`config.mk`:
```
export PLATFORM = asap7
export DESIGN_NAME = egress_pkt_fifo
export DESIGN_NICKNAME = d
export VERILOG_FILES = /design/src/rtl/egress_pkt_fifo.sv
export SDC_FILE = /design/constraint.sdc
export NUM_CORES = 1
export LEC_CHECK = 0
export ABC_AREA = 0
export BUFFER_PORTS_ARGS = -buffer_cell BUFx2_ASAP7_75t_R
export CAP_MARGIN = 20
export CORE_ASPECT_RATIO = 0.6
export CORE_UTILIZATION = 25
export CORNER = BC
export DETAILED_ROUTE_END_ITERATION = 16
export MAX_ROUTING_LAYER = M5
export PLACE_DENSITY_LB_ADDON = 0.1
export SYNTH_ARGS = -nofsm -noshare
export SYNTH_HDL_FRONTEND = slang
export SYNTH_SLANG_ARGS = --single-unit
```
`constraint.sdc`:
```
# times in ps, capacitances in fF
create_clock -name clk -period 1250 [get_ports clk]
set_input_delay 125 -clock clk [delete_from_list [all_inputs] [get_ports clk]]
set_output_delay 125 -clock clk [all_outputs]
set_load 5 [all_outputs]
```
`src/rtl/egress_pkt_fifo.sv`:
```
// egress_pkt_fifo: per-port store-and-forward egress buffer.
// Buffers sop/eop framed byte-stream packets whole and presents only committed
// packets to the Tx driver (first-word fall-through, valid/ready).
// Overflowing, aborted or over-long packets are dropped and counted.
// Build macro EGRESS_PKT_STATS_EN adds the tx_pkt_cnt and max_occ statistics ports.
module egress_pkt_fifo #(
    parameter  int unsigned DATA_W = 8,
    parameter  int unsigned DEPTH  = 16,
    localparam int unsigned ADDR_W = $clog2(DEPTH)
) (
    input  logic              clk,
    input  logic              rst,
    input  logic              in_valid,
    input  logic              in_sop,
    input  logic              in_eop,
    input  logic [DATA_W-1:0] in_data,
    output logic              out_valid,
    input  logic              out_ready,
    output logic              out_sop,
    output logic              out_eop,
    output logic [DATA_W-1:0] out_data,
    output logic [ADDR_W:0]   pkt_cnt,
    output logic [15:0]       drop_cnt,
    output logic              empty
`ifdef EGRESS_PKT_STATS_EN
    ,
    output logic [31:0]       tx_pkt_cnt,
    output logic [ADDR_W:0]   max_occ
`endif
);

    localparam int unsigned PTR_W  = ADDR_W + 1;
    localparam int unsigned WORD_W = DATA_W + 2;
    localparam logic [PTR_W-1:0] DEPTH_P = PTR_W'(DEPTH);

    typedef enum logic [1:0] {
        IDLE = 2'd0,
        RECV = 2'd1,
        DROP = 2'd2
    } state_e;

    // Storage word layout: {sop, eop, data}
    logic [WORD_W-1:0] mem_q [DEPTH];

    state_e            state_q,     state_d;
    logic [PTR_W-1:0]  wr_ptr_q,    wr_ptr_d;
    logic [PTR_W-1:0]  cm_ptr_q,    cm_ptr_d;
    logic [PTR_W-1:0]  rd_ptr_q,    rd_ptr_d;
    logic [PTR_W-1:0]  pkt_cnt_q,   pkt_cnt_d;
    logic [15:0]       drop_cnt_q,  drop_cnt_d;
    logic              out_valid_q, out_valid_d;
    logic              empty_q,     empty_d;
    logic [WORD_W-1:0] out_word_q,  out_word_d;

    logic              we;
    logic [ADDR_W-1:0] wr_addr;
    logic [WORD_W-1:0] wr_word;
    logic              commit;
    logic              drop_abort;
    logic              drop_full;
    logic [PTR_W-1:0]  occ_wr;
    logic [PTR_W-1:0]  occ_cm;
    logic              space_wr;
    logic              space_cm;
    logic              rd_fire;
    logic              eop_fire;
    logic [1:0]        drop_add;
    logic [16:0]       drop_sum;

    // Free space from registered pointers only; a same-cycle read does not help
    always_comb begin
        occ_wr   = wr_ptr_q - rd_ptr_q;
        occ_cm   = cm_ptr_q - rd_ptr_q;
        space_wr = (occ_wr < DEPTH_P);
        space_cm = (occ_cm < DEPTH_P);
        wr_word  = {in_sop, in_eop, in_data};
    end

    // Write-side packet FSM: tentative write, commit on eop, rewind on drop
    always_comb begin
        state_d    = state_q;
        wr_ptr_d   = wr_ptr_q;
        cm_ptr_d   = cm_ptr_q;
        we         = 1'b0;
        wr_addr    = wr_ptr_q[ADDR_W-1:0];
        commit     = 1'b0;
        drop_abort = 1'b0;
        drop_full  = 1'b0;
        if (in_valid) begin
            if (in_sop) begin
                // Every sop restarts at the commit boundary; an open packet is abandoned
                drop_abort = (state_q == RECV);
                if (space_cm) begin
                    we       = 1'b1;
                    wr_addr  = cm_ptr_q[ADDR_W-1:0];
                    wr_ptr_d = cm_ptr_q + PTR_W'(1);
                    if (in_eop) begin
                        cm_ptr_d = cm_ptr_q + PTR_W'(1);
                        commit   = 1'b1;
                        state_d  = IDLE;
                    end else begin
                        state_d  = RECV;
                    end
                end else begin
                    drop_full = 1'b1;
                    wr_ptr_d  = cm_ptr_q;
                    state_d   = in_eop ? IDLE : DROP;
                end
            end else begin
                case (state_q)
                    RECV: begin
                        if (space_wr) begin
                            we       = 1'b1;
                            wr_ptr_d = wr_ptr_q + PTR_W'(1);
                            if (in_eop) begin
                                cm_ptr_d = wr_ptr_q + PTR_W'(1);
                                commit   = 1'b1;
                                state_d  = IDLE;
                            end
                        end else begin
                            drop_full = 1'b1;
                            wr_ptr_d  = cm_ptr_q;
                            state_d   = in_eop ? IDLE : DROP;
                        end
                    end
                    DROP: begin
                        if (in_eop) begin
                            state_d = IDLE;
                        end
                    end
                    default: begin
                        // Orphan beat outside a packet: silently discarded
                        state_d = IDLE;
                    end
                endcase
            end
        end
    end

    // Read side, packet and drop counters, registered output view
    always_comb begin
        rd_fire  = out_valid_q & out_ready;
        eop_fire = rd_fire & out_word_q[WORD_W-2];
        rd_ptr_d = rd_ptr_q + PTR_W'(rd_fire);

        pkt_cnt_d = pkt_cnt_q;
        case ({commit, eop_fire})
            2'b10:   pkt_cnt_d = pkt_cnt_q + PTR_W'(1);
            2'b01:   pkt_cnt_d = pkt_cnt_q - PTR_W'(1);
            default: pkt_cnt_d = pkt_cnt_q;
        endcase

        drop_add   = 2'(drop_abort) + 2'(drop_full);
        drop_sum   = 17'(drop_cnt_q) + 17'(drop_add);
        drop_cnt_d = drop_sum[16] ? 16'hFFFF : drop_sum[15:0];

        out_valid_d = (rd_ptr_d != cm_ptr_d);
        empty_d     = (rd_ptr_d == cm_ptr_d);
        // Forward a beat being written to the slot the read pointer lands on
        if (we && (wr_addr == rd_ptr_d[ADDR_W-1:0])) begin
            out_word_d = wr_word;
        end else begin
            out_word_d = mem_q[rd_ptr_d[ADDR_W-1:0]];
        end
    end

    // State, pointer and output registers
    always_ff @(posedge clk or posedge rst) begin
        if (rst) begin
            state_q     <= IDLE;
            wr_ptr_q    <= '0;
            cm_ptr_q    <= '0;
            rd_ptr_q    <= '0;
            pkt_cnt_q   <= '0;
            drop_cnt_q  <= '0;
            out_valid_q <= 1'b0;
            empty_q     <= 1'b1;
            out_word_q  <= '0;
        end else begin
            state_q     <= state_d;
            wr_ptr_q    <= wr_ptr_d;
            cm_ptr_q    <= cm_ptr_d;
            rd_ptr_q    <= rd_ptr_d;
            pkt_cnt_q   <= pkt_cnt_d;
            drop_cnt_q  <= drop_cnt_d;
            out_valid_q <= out_valid_d;
            empty_q     <= empty_d;
            out_word_q  <= out_word_d;
        end
    end

    // Packet storage array
    always_ff @(posedge clk) begin
        if (we) begin
            mem_q[wr_addr] <= wr_word;
        end
    end

    assign out_valid = out_valid_q;
    assign out_sop   = out_word_q[WORD_W-1];
    assign out_eop   = out_word_q[WORD_W-2];
    assign out_data  = out_word_q[DATA_W-1:0];
    assign pkt_cnt   = pkt_cnt_q;
    assign drop_cnt  = drop_cnt_q;
    assign empty     = empty_q;

`ifdef EGRESS_PKT_STATS_EN
    logic [31:0]      tx_pkt_cnt_q, tx_pkt_cnt_d;
    logic [PTR_W-1:0] max_occ_q,    max_occ_d;
    logic [PTR_W-1:0] occ_commit_d;

    // Transmitted-packet count and committed-occupancy high-water mark
    always_comb begin
        tx_pkt_cnt_d = tx_pkt_cnt_q + 32'(eop_fire);
        occ_commit_d = cm_ptr_d - rd_ptr_d;
        max_occ_d    = (occ_commit_d > max_occ_q) ? occ_commit_d : max_occ_q;
    end

    // Statistics registers
    always_ff @(posedge clk or posedge rst) begin
        if (rst) begin
            tx_pkt_cnt_q <= '0;
            max_occ_q    <= '0;
        end else begin
            tx_pkt_cnt_q <= tx_pkt_cnt_d;
            max_occ_q    <= max_occ_d;
        end
    end

    assign tx_pkt_cnt = tx_pkt_cnt_q;
    assign max_occ    = max_occ_q;
`endif

endmodule

```
`asap7_excerpts/config.mk`:
```
# From asap7/config.mk (excerpt)
# The design's config.mk overrides what is set with ?=.
export DONT_USE_CELLS          = *x1p*_ASAP7* *xp*_ASAP7*
export DONT_USE_CELLS          += SDF* ICG*
export IO_PLACER_H             ?= M4
export IO_PLACER_V             ?= M5
export PLACE_DENSITY ?= 0.60
export MIN_ROUTING_LAYER       ?= M2
export MIN_CLK_ROUTING_LAYER   ?= M4
export MAX_ROUTING_LAYER       ?= M7
```
`asap7_excerpts/tech.lef`:
```
# From asap7/lef/asap7_tech_1x_201209.lef (excerpt)
LAYER M2
  TYPE ROUTING ;
  DIRECTION HORIZONTAL ;
  WIDTH 0.018 ;
  PITCH 0.045 0.036 ;
END M2
LAYER M3
  TYPE ROUTING ;
  DIRECTION VERTICAL ;
  PITCH 0.036 ;
  WIDTH 0.018 ;
END M3
LAYER M4
  TYPE ROUTING ;
  DIRECTION HORIZONTAL ;
  PITCH 0.048 ;
  WIDTH 0.024 ;
END M4
LAYER M5
  TYPE ROUTING ;
  DIRECTION VERTICAL ;
  PITCH 0.048 ;
  WIDTH 0.024 ;
END M5
LAYER M6
  TYPE ROUTING ;
  DIRECTION HORIZONTAL ;
  PITCH 0.064 ;
  WIDTH 0.032 ;
END M6
LAYER M7
  TYPE ROUTING ;
  DIRECTION VERTICAL ;
  PITCH 0.064 ;
  WIDTH 0.032 ;
  TYPE ROUTING ;
  DIRECTION VERTICAL ;
END M7
# From asap7/lef/asap7sc7p5t_28_R_1x_220121a.lef (excerpt)
SITE asap7sc7p5t
  CLASS CORE ;
  SIZE 0.054 BY 0.270 ;
END asap7sc7p5t
```
`asap7_excerpts/setRC.tcl`:
```
# From asap7/setRC.tcl (excerpt)
# kohm/um and fF/um, for estimates until the routed wires are extracted.
set_layer_rc -layer M2 -resistance 4.62311E-02 -capacitance 1.84542E-01
set_layer_rc -layer M3 -resistance 3.63251E-02 -capacitance 1.53955E-01
set_layer_rc -layer M4 -resistance 2.03083E-02 -capacitance 1.89434E-01
set_layer_rc -layer M5 -resistance 1.93005E-02 -capacitance 1.71593E-01
set_layer_rc -layer M6 -resistance 1.18619E-02 -capacitance 1.76146E-01
set_layer_rc -layer M7 -resistance 1.25311E-02 -capacitance 1.47030E-01
set_wire_rc -signal -resistance 3.23151E-02 -capacitance 1.73323E-01
set_wire_rc -clock -resistance 5.13971E-02 -capacitance 1.44549E-01
```
`asap7_excerpts/cells.lib`:
```
/* An excerpt, not the whole library; the values are those that the flow read. It holds, for a
   selection of cell families, the type with the most instances after synthesis (run 1). It also
   covers part of the worst setup path after synthesis (run 1). Delay tables are given for some arcs
   of that path, cut to the rows and columns near its slews and loads. Of an arc's conditions, only
   those that set its delay on the path are kept. The other tables are samples, cut to their first
   index points. All files have the units and conditions of the first. Other cells, attributes and
   tables are omitted. */
/* asap7/lib/NLDM/asap7sc7p5t_AO_RVT_FF_nldm_211120.lib.gz */
library (asap7sc7p5t_AO_RVT_FF_nldm_211120) {
  delay_model : table_lookup;
  capacitive_load_unit (1,ff);
  leakage_power_unit : "1pW";
  time_unit : "1ps";
  voltage_unit : "1V";
  input_threshold_pct_fall : 50;
  input_threshold_pct_rise : 50;
  nom_temperature : 0;
  nom_voltage : 0.77;
  output_threshold_pct_fall : 50;
  output_threshold_pct_rise : 50;
  slew_lower_threshold_pct_fall : 10;
  slew_lower_threshold_pct_rise : 10;
  slew_upper_threshold_pct_fall : 90;
  slew_upper_threshold_pct_rise : 90;
  operating_conditions (PVT_0P77V_0C) {
    process : 1;
    temperature : 0;
    voltage : 0.77;
  }
  lu_table_template (delay_template_7x7_x1) {
    variable_1 : input_net_transition;
    variable_2 : total_output_net_capacitance;
  }
  cell (AO21x1_ASAP7_75t_R) {
    area : 0.08748;
    leakage_power () {
      value : 82.0151;
    }
    pin (Y) {
      direction : output;
      function : "(A1 * A2) + (B)";
    }
    pin (A1) {
      direction : input;
      capacitance : 0.620008;
    }
    pin (A2) {
      direction : input;
      capacitance : 0.634173;
    }
    pin (B) {
      direction : input;
      capacitance : 0.634463;
    }
  }
  cell (AO22x1_ASAP7_75t_R) {
    area : 0.13122;
    pin (Y) {
      direction : output;
      function : "(A1 * A2) + (B1 * B2)";
      timing () {
        related_pin : "A1";
        timing_sense : positive_unate;
        timing_type : combinational;
        when : "(A2 * !B1 * !B2)";
        cell_rise (delay_template_7x7_x1) {
          index_1 ("20, 40");
          index_2 ("0.72, 1.44, 2.88");
          values ( \
            "18.6559, 21.0806, 25.334", \
            "21.5205, 23.9699, 28.1938" \
          );
        }
      }
    }
    pin (A1) {
      direction : input;
      capacitance : 0.415121;
    }
    pin (A2) {
      direction : input;
      capacitance : 0.451093;
    }
    pin (B1) {
      direction : input;
      capacitance : 0.439486;
    }
    pin (B2) {
      direction : input;
      capacitance : 0.466129;
    }
  }
}
/* asap7/lib/NLDM/asap7sc7p5t_INVBUF_RVT_FF_nldm_220122.lib.gz */
library (asap7sc7p5t_INVBUF_RVT_FF_nldm_211120) {
  lu_table_template (delay_template_7x7_x1) {
    variable_1 : input_net_transition;
    variable_2 : total_output_net_capacitance;
  }
  cell (BUFx2_ASAP7_75t_R) {
    area : 0.0729;
    pin (Y) {
      direction : output;
      function : "A";
      timing () {
        related_pin : "A";
        timing_sense : positive_unate;
        timing_type : combinational;
        cell_rise (delay_template_7x7_x1) {
          index_1 ("5, 10, 20, 40");
          index_2 ("5.76, 11.52, 23.04");
          values ( \
            "19.2469, 27.0069, 42.2618", \
            "20.7855, 28.5441, 43.7948", \
            "23.4934, 31.2509, 46.5124", \
            "27.2907, 35.1222, 50.3904" \
          );
        }
      }
    }
    pin (A) {
      direction : input;
      capacitance : 0.577042;
    }
  }
}
/* asap7/lib/NLDM/asap7sc7p5t_SIMPLE_RVT_FF_nldm_211120.lib.gz */
library (asap7sc7p5t_SIMPLE_RVT_FF_nldm_250407) {
  lu_table_template (delay_template_7x7) {
    variable_1 : input_net_transition;
    variable_2 : total_output_net_capacitance;
  }
  power_lut_template (power_template_7x7) {
    variable_1 : input_transition_time;
    variable_2 : total_output_net_capacitance;
  }
  cell (AND2x2_ASAP7_75t_R) {
    area : 0.08748;
    pin (Y) {
      direction : output;
      function : "(A * B)";
      timing () {
        related_pin : "B";
        timing_sense : positive_unate;
        timing_type : combinational;
        cell_rise (delay_template_7x7) {
          index_1 ("5, 10");
          index_2 ("1.44, 2.88, 5.76");
          values ( \
            "14.5526, 17.064, 21.3821", \
            "16.0074, 18.5079, 22.8394" \
          );
        }
      }
    }
    pin (A) {
      direction : input;
      capacitance : 0.565527;
    }
    pin (B) {
      direction : input;
      capacitance : 0.577011;
    }
  }
  cell (NOR2x1_ASAP7_75t_R) {
    area : 0.08748;
    cell_leakage_power : 45.8729;
    leakage_power () {
      value : 45.8729;
    }
    pin (Y) {
      direction : output;
      function : "(!A * !B)";
      timing () {
        related_pin : "B";
        timing_sense : negative_unate;
        timing_type : combinational;
        cell_rise (delay_template_7x7) {
          index_1 ("20, 40, 80");
          index_2 ("0.72, 1.44");
          values ( \
            "9.11875, 11.9025", \
            "11.4874, 15.1058", \
            "14.5919, 19.3293" \
          );
        }
      }
      internal_power () {
        related_pin : "B";
        rise_power (power_template_7x7) {
          index_1 ("5, 10, 20");
          index_2 ("0.72, 1.44");
          values ( \
            "0.582777, 0.596245", \
            "0.567803, 0.578972", \
            "0.565157, 0.570824" \
          );
        }
      }
    }
    pin (A) {
      direction : input;
      capacitance : 1.08944;
    }
    pin (B) {
      direction : input;
      capacitance : 1.10419;
    }
  }
  cell (OR2x2_ASAP7_75t_R) {
    area : 0.08748;
    pin (Y) {
      direction : output;
      function : "(A) + (B)";
      timing () {
        related_pin : "B";
        timing_sense : positive_unate;
        timing_type : combinational;
        cell_fall (delay_template_7x7) {
          index_1 ("5, 10, 20, 40");
          index_2 ("2.88, 5.76, 11.52");
          values ( \
            "18.6723, 22.7741, 29.9902", \
            "20.1673, 24.2669, 31.485", \
            "23.1828, 27.2918, 34.5244", \
            "27.8826, 32.067, 39.4018" \
          );
        }
      }
    }
    pin (A) {
      direction : input;
      capacitance : 0.574119;
    }
    pin (B) {
      direction : input;
      capacitance : 0.572042;
    }
  }
}
/* asap7/lib/NLDM/asap7sc7p5t_SEQ_RVT_FF_nldm_220123.lib */
library (asap7sc7p5t_SEQ_RVT_FF_nldm_220123) {
  power_lut_template (passive_power_template_7x1) {
    variable_1 : input_transition_time;
  }
  cell (DFFHQNx1_ASAP7_75t_R) {
    area : 0.2916;
    leakage_power () {
      value : 150.698;
    }
    pin (QN) {
      direction : output;
      function : "IQN";
    }
    pin (CLK) {
      direction : input;
      capacitance : 0.52201;
      internal_power () {
        when : "(!D * !QN)";
        fall_power (passive_power_template_7x1) {
          index_1 ("5, 10");
          values ( \
            "0.729938, 0.724046" \
          );
        }
      }
    }
    pin (D) {
      direction : input;
      capacitance : 0.62135;
    }
    ff (IQN,IQNN) {
      clocked_on : "CLK";
      next_state : "!D";
    }
  }
}
```
Word-level counts from Yosys, hierarchy flattened
Memory sizes are Yosys's and may differ from the RTL's. A register that Yosys moved wholly into a read port is not among the register bits.
Cells that the tools add are included.
{"block": "word_totals", "regBits": 40, "mem_bits_rw": 160, "input_bits": 14, "output_inout_bits": 33, "word_cells": 74, "n_memories": 1}
{"block": "classes", "n_addsub": 9, "magnitude_cmp": 2, "eq_ne": 6, "muxes": 43, "n_bitwise": 2, "n_reduce_logical": 3}
{"memory": "mem_q", "depth": 16, "width": 10, "read_ports": 1, "rd_ports_with_merged_regs": 1, "wr": 1, "line": "43", "text": "logic [WORD_W-1:0] mem_q [DEPTH];"}
{"operator": "$mux W5", "count": 11}
{"operator": "$mux W1", "count": 21}
{"operator": "$add A16 B2 Y17", "count": 1}
{"operator": "$mux W16", "count": 1}
{"operator": "$add A5 B1 Y5 const B", "count": 3}
{"operator": "$mux W4", "count": 3}
{"operator": "$lt A5 B5 Y1 const B", "count": 2}
{"operator": "$mux W2", "count": 5}
{"operator": "$pmux W5 S2", "count": 1}
{"operator": "$sub A5 B5 Y5", "count": 2}
{"operator": "$add A5 B1 Y5", "count": 1}
{"operator": "$eq A5 B5 Y1", "count": 1}
{"operator": "$ne A5 B5 Y1", "count": 1}
{"operator": "$sub A5 B1 Y5 const B", "count": 1}
{"operator": "$eq A2 B1 Y1 const B", "count": 2}
{"operator": "$eq A2 B2 Y1 const B", "count": 2}
{"operator": "$pmux W2 S2", "count": 1}
{"operator": "$reduce_bool A2 Y1", "count": 2}
{"operator": "$add A1 B1 Y2", "count": 1}
{"operator": "$and A1 B1 Y1", "count": 2}
{"operator": "$reduce_and A2 Y1", "count": 1}

Longest topological paths before layout
Gate-level depths: netlist (run 1).
{"block": "logic_depth", "word_depth": 9, "ltp_mapped": 18, "depth_no_buf": 17}

Worst setup path after synthesis (run 1)
OpenSTA, ideal clock, no wires.
{"block": "synth_path", "path_type": "input to register", "startpoint": "input in_sop", "endpoint": "register drop_cnt_q[10], in the netlist drop_cnt[10]", "setup_ps": 14.6, "arrival_ps": 458.7, "required_time_ps": 1235.4, "slack_ps": 776.7, "stages": 14, "path_buffers": 3, "path_cell_list": "BUFx2 -> BUFx2 -> AO22x1 -> AND2x2 -> FAx1 -> OR5x1 -> OR2x2 -> OR4x1 -> OR2x2 -> OR3x1 -> OR3x1 -> NOR2x1 -> BUFx2 -> OR2x2"}
{"block": "synth_between", "elab_chain_len": 5}
{"item": "start: declaration", "line": "14", "text": "input logic in_sop,"}
{"item": "$mux W1", "line": "90", "text": "if (in_sop) begin"}
{"item": "$mux W1", "line": "89", "text": "if (in_valid) begin"}
{"item": "$add A1 B1 Y2 *", "line": "153", "text": "drop_add = 2'(drop_abort) + 2'(drop_full);"}
{"item": "$add A16 B2 Y17 *", "line": "154", "text": "drop_sum = 17'(drop_cnt_q) + 17'(drop_add);"}
{"item": "$mux W16 *", "line": "155", "text": "drop_cnt_d = drop_sum[16] ? 16'hFFFF : drop_sum[15:0];"}
{"item": "net drop_cnt_d[10]", "line": "50", "text": "logic [15:0] drop_cnt_q, drop_cnt_d;"}
{"item": "end signal: assignment", "line": "185", "text": "drop_cnt_q <= drop_cnt_d;"}
{"item": "end: declaration", "line": "50"}
The timed path passes the listed nets; every way through them passes the cells marked *.
A chain may end at the register's enable or synchronous reset.

Worst setup path after layout (run 1)
{"block": "layout_path", "startpoint": "input out_ready", "endpoint": "register out_word_q[4], read port of mem_q"}
{"block": "layout_between", "elab_chain_len": 2}
{"item": "start: declaration", "line": "18", "text": "input logic out_ready,"}
{"item": "$and A1 B1 Y1", "line": "142", "text": "rd_fire = out_valid_q & out_ready;"}
{"item": "$add A5 B1 Y5", "line": "144", "text": "rd_ptr_d = rd_ptr_q + PTR_W'(rd_fire);"}
{"item": "end: declaration", "line": "53", "text": "logic [WORD_W-1:0] out_word_q, out_word_d;"}
No other way between the ends.

Use of the excerpt's cells after synthesis (run 1)
{"cell_type": "NOR2x1", "count": 172, "area_um2": 15.047}
{"cell_type": "DFFHQNx1", "count": 160, "area_um2": 46.656}
{"cell_type": "AO21x1", "count": 145, "area_um2": 12.685}
{"cell_type": "BUFx2", "count": 73, "area_um2": 5.322}
{"cell_type": "AND2x2", "count": 13, "area_um2": 1.137}
{"cell_type": "OR2x2", "count": 13, "area_um2": 1.137}
{"cell_type": "AO22x1", "count": 3, "area_um2": 0.394}
{"cell_type": "types not in the excerpt (39)", "count": 674, "area_um2": 79.446}
{"cell_type": "total", "count": 1253, "area_um2": 161.823}

Cell delays on the worst setup path before layout (run 1)
OpenSTA, ideal clock, no wires.
{"block": "synth_launch", "path_type": "input to register", "port_arrival_ps": 125.0}
{"cell_type": "BUFx2", "pins": "A -> Y", "edge_in_out": "rise -> rise", "input_slew_ps": 0.0, "load_fF": 5.85, "arc_delay_ps": 17.8}
{"cell_type": "BUFx2", "pins": "A -> Y", "edge_in_out": "rise -> rise", "input_slew_ps": 20.2, "load_fF": 5.87, "arc_delay_ps": 23.7}
{"cell_type": "AO22x1", "pins": "A1 -> Y", "edge_in_out": "rise -> rise", "input_slew_ps": 20.5, "load_fF": 0.58, "arc_delay_ps": 18.2}
{"cell_type": "AND2x2", "pins": "B -> Y", "edge_in_out": "rise -> rise", "input_slew_ps": 8.5, "load_fF": 1.65, "arc_delay_ps": 15.9}
{"cell_type": "FAx1", "pins": "CI -> CON", "edge_in_out": "rise -> fall", "input_slew_ps": 9.3, "load_fF": 3.36, "arc_delay_ps": 23.3}
{"cell_type": "OR5x1", "pins": "E -> Y", "edge_in_out": "fall -> fall", "input_slew_ps": 43.9, "load_fF": 2.26, "arc_delay_ps": 42.6}
{"cell_type": "OR2x2", "pins": "B -> Y", "edge_in_out": "fall -> fall", "input_slew_ps": 19.7, "load_fF": 3.89, "arc_delay_ps": 24.5}
{"cell_type": "OR4x1", "pins": "D -> Y", "edge_in_out": "fall -> fall", "input_slew_ps": 14.2, "load_fF": 2.26, "arc_delay_ps": 32.5}
{"cell_type": "OR2x2", "pins": "B -> Y", "edge_in_out": "fall -> fall", "input_slew_ps": 18.0, "load_fF": 3.26, "arc_delay_ps": 23.1}
{"cell_type": "OR3x1", "pins": "C -> Y", "edge_in_out": "fall -> fall", "input_slew_ps": 12.7, "load_fF": 2.92, "arc_delay_ps": 28.0}
{"cell_type": "OR3x1", "pins": "C -> Y", "edge_in_out": "fall -> fall", "input_slew_ps": 19.4, "load_fF": 4.15, "arc_delay_ps": 32.3}
{"cell_type": "NOR2x1", "pins": "B -> Y", "edge_in_out": "fall -> rise", "input_slew_ps": 25.1, "load_fF": 1.14, "arc_delay_ps": 11.5}
{"cell_type": "BUFx2", "pins": "A -> Y", "edge_in_out": "rise -> rise", "input_slew_ps": 14.8, "load_fF": 6.14, "arc_delay_ps": 22.6}
{"cell_type": "OR2x2", "pins": "A -> Y", "edge_in_out": "rise -> rise", "input_slew_ps": 21.2, "load_fF": 0.62, "arc_delay_ps": 17.7}
{"block": "synth_capture", "arrival_ps": 458.7, "required_time_ps": 1235.4, "slack_ps": 776.7}

==> flow_summary.ini, run 1 <==
[layout]
drive_gt1_frac = 0.261
area.growth.synth_to_final_pct = 4.94
fin_cells = 1460
final_area_um2 = 170
post-route-util = 0.266
fin_nets = 1291
diodes = 0

[yosys]
avgSynthCellArea_um2 = 0.129
synth.cell_area_um2 = 162
ys.flop_type = DFFHQNx1
synth-async-reset-ratio = 0.238
ys_seq_area_frac = 0.405
ys_ff_latch = 210
synth.distinct_cells = 46
synth_top_area_cell = DFFHQNx1
synth_area_leaders = DFFHQNx1 29%, DFFASRHQNx1 12%, NOR2x1 9.3%, AO21x1 7.8%, OA211x2 5.6%
yosysTopAreaCellShare = 0.288
ys_warn_count = 1
synth.most_common_cell = NOR2x1
synthCells = 1253
synthTopCellsByCount = 172 x NOR2x1, 160 x DFFHQNx1, 145 x AO21x1, 126 x INVx1, 82 x NAND2x1

[run_status]
outcome = finished, final reports clean

[worst_setup_path]
path_class = primary input to flop
path_max_fanout = 47
cp_data_arrival_time_ps = 598
startpoint_type = primary input
worstPathRequired_ps = 1304
crit_path_end_kind = flop
startpoint = out_ready
r2r_start = cm_ptr_q[0]

[clocking]
cts_tree = done
cts_root_buffer = BUFx8
cts_buffers = 13
clockBufferDepth = 3
htreeDepth = 1
clock-sinks = 210
insertion_delay_ps = 64
clk_pin_slew_ps = 17
cts_setup_buffers = 0
post_cts_resized = 0
cts-hold-fix-buffers = 0

[worst_hold_path]
min_from = state_q[0]
min_path_type = flop to flop

[sta]
slew_headroom = 0.443
fin_ws_ps = 706
setup_tns_ps = 0
finalHoldViolCount = 0
rsz0062_at_grt = no
worst_pin_slew_ps = 178
finalCriticalPeriod_ps = 544
skew_ps = 7.13
drv_slew = 0
fin_crit_sh = 0.435
setup_violations = 0
fmax_mhz = 1840

[route]
num_vias = 10800
drc = 0
route.m4.wl_um = 186
routedWlPerCell_um = 2.82
drtIter0Drc = 268
routed_wirelength_um = 4120
ant_nets = 0
vias_per_cell = 7.41
firstDrtPassIters = 4
top_layer_used = M5
drt-m2-wl_um = 2240
wl_m3_um = 1630

[pwr]
vdd_drop_max_v = 0.00195
p_leak_uw = 0.0971
power_density_nw_per_um2 = 10200

[placed_design]
gp_congestion = 0.591
hpwl_um = 2850
port-buffer-count = 46
placed_cell_area_um2 = 165
placedCellCount = 1440
place_ws_ps = 665

[die]
die_h_um = 21.7
die_w_um = 34.8
start_util = 0.254
die_area_um2 = 756
fp-row-count = 72
coreArea_um2 = 637
num_io_pins = 47

[global_routing]
grt_max_degree = 51
grt_pass1_vias = 9351
grt_usage = 0.0834
grt_pass1_wl_um = 6010
grt-ovfl-total = 0

[run]
maxCapViolCount = 0
==> per-layer routing <==
layer / vias up / global-route usage
M1: 4185 / -
M2: 6220 / 0.191
M3: 354 / 0.103
M4: 60 / 0.0127
M5: 0 / 0.00818
M6: 0 / -
M7: - / -
==> stage by stage <==
step | total power, uW | hold WS (ps)
global route | 1810 | 41.4
floorplan | 1440 | 38.4
detailed placement | 1560 | 40.6
global placement | 1560 | 40.6
CTS | 1750 | 40.8
finish | 1740 | 40.4
==> registers in the layout, summed over array words and instances, names as in the netlist <==
| name | flops |
|---|---|
| wr_ptr_q | 5 |
| mem_q | 160 |
| pkt_cnt | 5 |
| empty | 1 |
| drop_cnt | 16 |
| state_q | 2 |
| cm_ptr_q | 5 |
| out_valid | 1 |
| out_word_q | 10 |
| rd_ptr_q | 5 |
==> layout by cell type (no fill, tap or decap), drive strengths merged <==
master and instances:
AND2 13, AND3 17, AND4 22, AND5 1, AO21 224, AO211 2
AO22 3, AO221 7, AO222 1, AO31 1, AO32 2, AOI21 8
AOI211 3, AOI221 2, BUF 68, DFFASRHQN 50, DFFHQN 160, FA 3
INV 131, NAND2 82, NAND3 1, NOR2 173, NOR3 2, OA21 36
OA211 77, OA222 1, OA31 3, OA33 2, OAI21 28, OAI22 1
OR2 13, OR3 51, OR4 7, OR5 2, TIEHI 50, XNOR2 27
XOR2 5
==> cell families (layout without fill, tap and decap cells) <==
family / after synthesis / in the layout / share of synthesized area
buf+inv: 222 / 199 / 0.0844
xor+xnor: 32 / 32 / 0.0319
other cells: 1 / 50 / 0.000270
simple gates: 384 / 384 / 0.213
flops: 210 / 210 / 0.405
fa+ha+maj: 3 / 3 / 0.00378
compound gates: 401 / 401 / 0.262
==> worst max-delay path, cell delays in order <==
cell and delay (ps):
BUFx2 13, AND3x1 69, OR2x2 91, INVx2 68, BUFx3 45, OA211x2 48
OR3x1 20, OA211x2 26, AO21x1 17, OA21x2 17
==> cell type report <==
| type | count | area (um^2) |
|---|---|---|
| clock buffer | 18 | 4.46 |
| fill | 2913 | 467 |
| timing repair buffer | 50 | 3.88 |
| tie | 50 | 2.19 |
| inverter | 129 | 5.73 |
| tap | 181 | 5.28 |
| sequential | 210 | 65.6 |
| clock inverter | 2 | 0.160 |
| multi-input combinational | 820 | 82.5 |
==> path summary, 6_finish.rpt <==
| kind | end | slack [ps] | cells past startpoint |
|---|---|---|---|
| worst max-delay path | out_word_q[4] | 706 | 10 |
| worst min-delay path | state_q[0] | 40 | 1 |
| worst max register to register | drop_cnt[1] | 707 | 15 |
| worst min register to register | state_q[0] | 40 | 1 |
| max in group asynchronous | empty | 1094 | 3 |
| min in group asynchronous | drop_cnt[6] | 97 | 3 |
==> power by group <==
group          internal, uW  total (uW)  switching (uW)
registers               468         578             109
logic                   507         970             462
clock network          99.5         192            92.9
Power figures use the tool's default switching activity.
==> run 2: changes to the inputs <==
==> constraint.sdc (replaced) <==
# times in ps, capacitances in fF
create_clock -name clk -period 450 [get_ports clk]
set_input_delay 45 -clock clk [delete_from_list [all_inputs] [get_ports clk]]
set_output_delay 45 -clock clk [all_outputs]
set_load 5 [all_outputs]
==> run 2 against run 1 <==
Hold slack got worse by 32 ps. Critical endpoint is now drop_cnt[6]. Cell count increased by 3.7%. Via count increased by 4.3%. Power grew to 2.8 times the previous value. Register-to-register slack got worse by 700 ps. Routed wire length rose by 3.4%. Largest power group unchanged. Clock power grew to 2.8 times the previous value. Design area is 3.3% higher. Combinational power rose to 2.9 times the previous value. Non-clock buffer count is 52 higher. Sequential share of layout area is 1.2 points lower.
==> flow_summary.ini, run 2 (synthesized netlist as in run 1, its figures left out) <==
[clocking]
cts_tree = done
clockBufferDepth = 3
cts_root_buffer = BUFx8
insertion_delay_ps = 62
cts_buffers = 13
clk_pin_slew_ps = 15
clock-sinks = 210
htreeDepth = 1

[worst_setup_path]
critPathTopFamily = simple AND/OR/NAND/NOR gates
cp.buffers_inverters = 1
path_depth = 16
critPathSlowestCell = DFFASRHQNx1
cpPeakStageDelay_ps = 54
path_common_cell = OR2x2
path_class = flop to flop
crit_path_end_kind = flop
cp_data_arrival_time_ps = 488
timing.rr.end = drop_cnt[6]
worstPathRequired_ps = 496
path_max_fanout = 6
startpoint = rd_ptr_q[1]
r2r_start = rd_ptr_q[1]
startpoint_type = flop
rr_worst_depth = 16
path_cells = BUFx3 > AO211x2 > AO221x1 > AO31x2 > NAND2x1 > AO22x1 > AND2x4 > FAx1 > OR5x1 > OR2x2 > OR4x1 > OR2x2 > OR3x1 > OR3x2 > NOR2x2 > OR2x2
rrSetupSlack_ps = 9

[die]
start_util = 0.254
coreArea_um2 = 637
die_h_um = 21.7
die_w_um = 34.8
num_io_pins = 47
fp-row-count = 72
die_area_um2 = 756

[layout]
layout_commonest_cell = NOR2x1
multiInputGateArea_um2 = 82.8
fin_nets = 1344
fin_cells = 1514
diodes = 0
final_cell_mix = 171 x NOR2x1, 160 x DFFHQNx1, 144 x AO21x1, 125 x INVx1, 82 x NAND2x1
register_area_um2 = 65.6
nFillCells = 2940
drive_gt1_frac = 0.294
largest_reg_flops = 160
area.growth.synth_to_final_pct = 8.43
regMostFlops = mem_q

[sta]
rsz0062_at_grt = no
worst_pin_slew_ps = 153
fin_ws_ps = 8.55
finalHoldViolCount = 0
setup_violations = 0
setup_tns_ps = 0
fin_crit_sh = 0.981
finalCriticalPeriod_ps = 441
whs_ps = 8.63
drv_slew = 0
skew_ps = 5.61
fmax_mhz = 2270
slew_headroom = 0.523

[placed_design]
port-buffer-count = 46
gp_congestion = 0.600
hpwl_um = 2900
placedCellCount = 1483
place_ws_ps = -3.47

[pwr]
power_density_nw_per_um2 = 28200
total_power_uw = 4960
p_leak_uw = 0.102
vdd_drop_max_v = 0.00606

[global_routing]
grt-ovfl-total = 0
grt_pass1_wl_um = 6120
grt_pass1_vias = 9668
grt_max_degree = 57
use_m2 = 0.196
grt_usage = 0.0851
top_usage_layer = M2
grt_use_m4 = 0.0141
use_m3 = 0.103

[worst_hold_path]
hold_path_depth = 2
min_path_type = primary input to flop
min_from = in_sop
min_to = wr_ptr_q[0]

[route]
ant_nets = 0
drc = 0
vias_per_cell = 7.45
firstDrtPassIters = 4
num_vias = 11300
routedWlPerCell_um = 2.82
routed_wirelength_um = 4260
drtIter0Drc = 259

[run]
maxCapViolCount = 0

[run_status]
outcome = finished, final reports clean
[run 2: cell count changes in the layout (fill, tap and decap cells not counted), sizes merged]
cell and delta:
BUF +49, CKINVDC +3, INV +1, NOR2 +1
[run 2: metal layers]
layer,wire length (um),vias to the layer above
M7,0,-
M6,0,0
M5,69,0
M4,186,63
M3,1650,345
M2,2350,6581
M1,-,4293
[run 2: final cells by class]
type | count | area share
Tie cell | 50 | 0.0125
Sequential cell | 210 | 0.374
Multi-Input combinational cell | 821 | 0.472
Clock buffer | 15 | 0.0236
Inverter | 129 | 0.0327
Clock inverter | 6 | 0.00681
Tap cell | 181 | 0.0301
Timing Repair Buffer | 102 | 0.0486
[run 2: how the worst max path moves through the flow]
stage | endpoint | slack [ps]
2_1_floorplan | drop_cnt[10] | 1
3_3_place_gp | drop_cnt[1] | -2
3_5_place_dp | drop_cnt[1] | -3
4_1_cts | drop_cnt[1] | 4
5_1_grt | drop_cnt[6] | 0.2
6_report | drop_cnt[6] | 9
[run 2: timing repair]
| item | 4_1_cts | 5_1_grt |
|---|---|---|
| cloned | 0 | 1 |
| setup buffers | 0 | 8 |
| hold endpoints to repair | 0 | 4 |
| setup endpoints to repair | 10 | 11 |
| gates resized for setup | 1 | 2 |
| pin swaps | 0 | 8 |
| hold buffers | 0 | 1 |
[run 2: power breakdown]
| group | switching (uW) | total (uW) | internal (uW) |
|---|---|---|---|
| Sequential | 266 | 1570 | 1300 |
| Clock | 275 | 543 | 268 |
| Combinational | 1370 | 2850 | 1470 |
[run 2: through the flow]
stage	utilization	cell area [um^2]
2_1_floorplan	-	164
3_3_place_gp	0.265	169
3_5_place_dp	0.265	169
4_1_cts	0.274	174
5_1_grt	0.275	175
6_report	0.275	175
[run 2: worst reg2reg max path, stage by stage, from the launching register on]
cell,delay [ps]
DFFASRHQNx1,54
BUFx3,20
AO211x2,17
AO221x1,26
AO31x2,21
NAND2x1,12
AO22x1,19
AND2x4,17
FAx1,18
OR5x1,39
OR2x2,21
OR4x1,32
OR2x2,25
OR3x1,30
OR3x2,38
NOR2x2,17
OR2x2,19
==> run 3: changes to the inputs <==
--- a/config.mk
+++ b/config.mk
@@ -14,6 +14,8 @@
 export DETAILED_ROUTE_END_ITERATION = 16
 export MAX_ROUTING_LAYER = M5
 export PLACE_DENSITY_LB_ADDON = 0.1
+export REMOVE_ABC_BUFFERS = 1
+export SKIP_CTS_REPAIR_TIMING = 1
 export SYNTH_ARGS = -nofsm -noshare
 export SYNTH_HDL_FRONTEND = slang
 export SYNTH_SLANG_ARGS = --single-unit
==> run 3 against run 2 <==
The run now ends with hold timing unresolved. Design area down 0.59%. Hold slack worse by 9.1 ps. First-iteration DRC count grew 16%. Cell count down 0.26%. Utilization fell by 0.16 points. Sequential share of layout area up 0.22 points. Critical path depth fell by 1. Routed wire length is 0.84% higher. Global-route usage grew 0.13 points. Largest cell class unchanged.
==> flow_summary.ini, run 3 (synthesized netlist as in run 1, its figures left out) <==
[layout]
final_cell_mix = 171 x NOR2x1, 160 x DFFHQNx1, 145 x AO21x1, 125 x INVx1, 82 x NAND2x1
regMostFlops = mem_q
drive_gt1_frac = 0.291
layout_commonest_cell = NOR2x1
final_area_um2 = 174
diodes = 0
fin_nets = 1341
area.growth.synth_to_final_pct = 7.79
fin_cells = 1510
largest_reg_flops = 160

[worst_setup_path]
cp_data_arrival_time_ps = 481
path_max_fanout = 11
startpoint_type = flop
path_class = flop to flop
worstPathRequired_ps = 495
crit_path_end_kind = flop

[placed_design]
hpwl_um = 2880
port-buffer-count = 46
placed_cell_area_um2 = 170
gp_congestion = 0.616
placedCellCount = 1489
place_ws_ps = 5.97

[die]
coreArea_um2 = 637
num_io_pins = 47
die_h_um = 21.7
start_util = 0.254
fp-row-count = 72
die_w_um = 34.8
die_area_um2 = 756

[sta]
fin_ws_ps = 14.5
fmax_mhz = 2300
slew_headroom = 0.412
drv_slew = 0
finalHoldViolCount = 1
fin_crit_sh = 0.968
skew_ps = 6.94
rsz0062_at_grt = no
setup_violations = 0
finalCriticalPeriod_ps = 436
worst_pin_slew_ps = 188
setup_tns_ps = 0
whs_ps = -0.436

[route]
route.m4.wl_um = 181
wl_m3_um = 1630
num_vias = 11300
ant_nets = 0
routedWlPerCell_um = 2.85
drt-m2-wl_um = 2420
routed_wirelength_um = 4300
vias_per_cell = 7.50
drc = 0
drtIter0Drc = 300
firstDrtPassIters = 4

[run_status]
outcome = finished with violations
violations = hold timing

[pwr]
p_sw_frac = 0.385
p_seq_frac = 0.316
power.internal_uw = 3050
p_switching_uw = 1900
power_frac_clock = 0.110
vdd_drop_max_v = 0.00563
power_density_nw_per_um2 = 28400
power_frac_comb = 0.574
p_leak_uw = 0.102

[clocking]
insertion_delay_ps = 64
htreeDepth = 1
cts_buffers = 13
clock-sinks = 210
cts_root_buffer = BUFx8
cts_tree = done
clockBufferDepth = 3
clk_pin_slew_ps = 15

[global_routing]
grt_max_degree = 53
grt_pass1_vias = 9675
grt_pass1_wl_um = 6210
grt_usage = 0.0863
grt-ovfl-total = 0

[worst_hold_path]
min_path_type = primary input to async pin

[run]
maxCapViolCount = 0
## run 3: changes by cell type in the layout (fill, tap and decap cells not counted), sizes merged
cell and delta:
INV -1, BUF +1, CKINVDC -3, NOR2 -1
## run 3: layer usage
layer  global-route usage  share of wire  vias up
M7                      -              0        -
M5                0.00786          0.015        0
M6                      -              0        0
M2                  0.203           0.56     6587
M4                 0.0128          0.042       63
M1                      -              -     4284
M3                  0.104           0.38      388
## run 3: area by class of cell
class / instances / area (um^2)
tie cells: 50 / 2.19
flip-flops and latches: 210 / 65.6
clock buffers: 18 / 4.55
fillers: 2923 / 463
well taps: 181 / 5.28
repair buffers: 100 / 8.31
clock inverters: 2 / 0.190
multi-input cells: 820 / 82.6
inverters: 129 / 5.73
## run 3: per-stage QoR
step	total power [uW]	util
2_1_floorplan	3900	-
5_1_grt	5140	0.274
6_report	4950	0.274
3_3_place_gp	4440	0.266
3_5_place_dp	4430	0.266
4_1_cts	4980	0.273
## run 3: worst max-delay path, stage by stage (launching register included)
cell,delay (ps)
DFFASRHQNx1,45
XOR2x2,32
OA21x2,19
OA31x2,26
AO21x1,16
AO22x1,19
AND2x2,17
FAx1,18
OR5x1,43
OR2x2,22
OR4x1,33
OR2x2,24
OR3x1,29
OR3x1,30
NOR2x2,20
OR2x2,20
## run 3: power groups by stage
stage	combinational, uW	sequential [uW]	clock, uW
floorplan	2310	1590	0
global placement	2850	1590	0
detailed placement	2840	1590	0
CTS	2850	1570	558
global route	2980	1590	577
finish	2840	1560	543
## run 3: final timing paths
check	depth (start not counted)	slack [ps]	to	start
max	15	14	drop_cnt[1]	cm_ptr_q[4]
min	3	-0.4	drop_cnt[12]	rst
max reg2reg	15	14	drop_cnt[1]	cm_ptr_q[4]
min reg2reg	1	41	state_q[0]	state_q[0]
max in group asynchronous	3	371	empty	rst
min in group clk	3	11	state_q[0]	in_valid
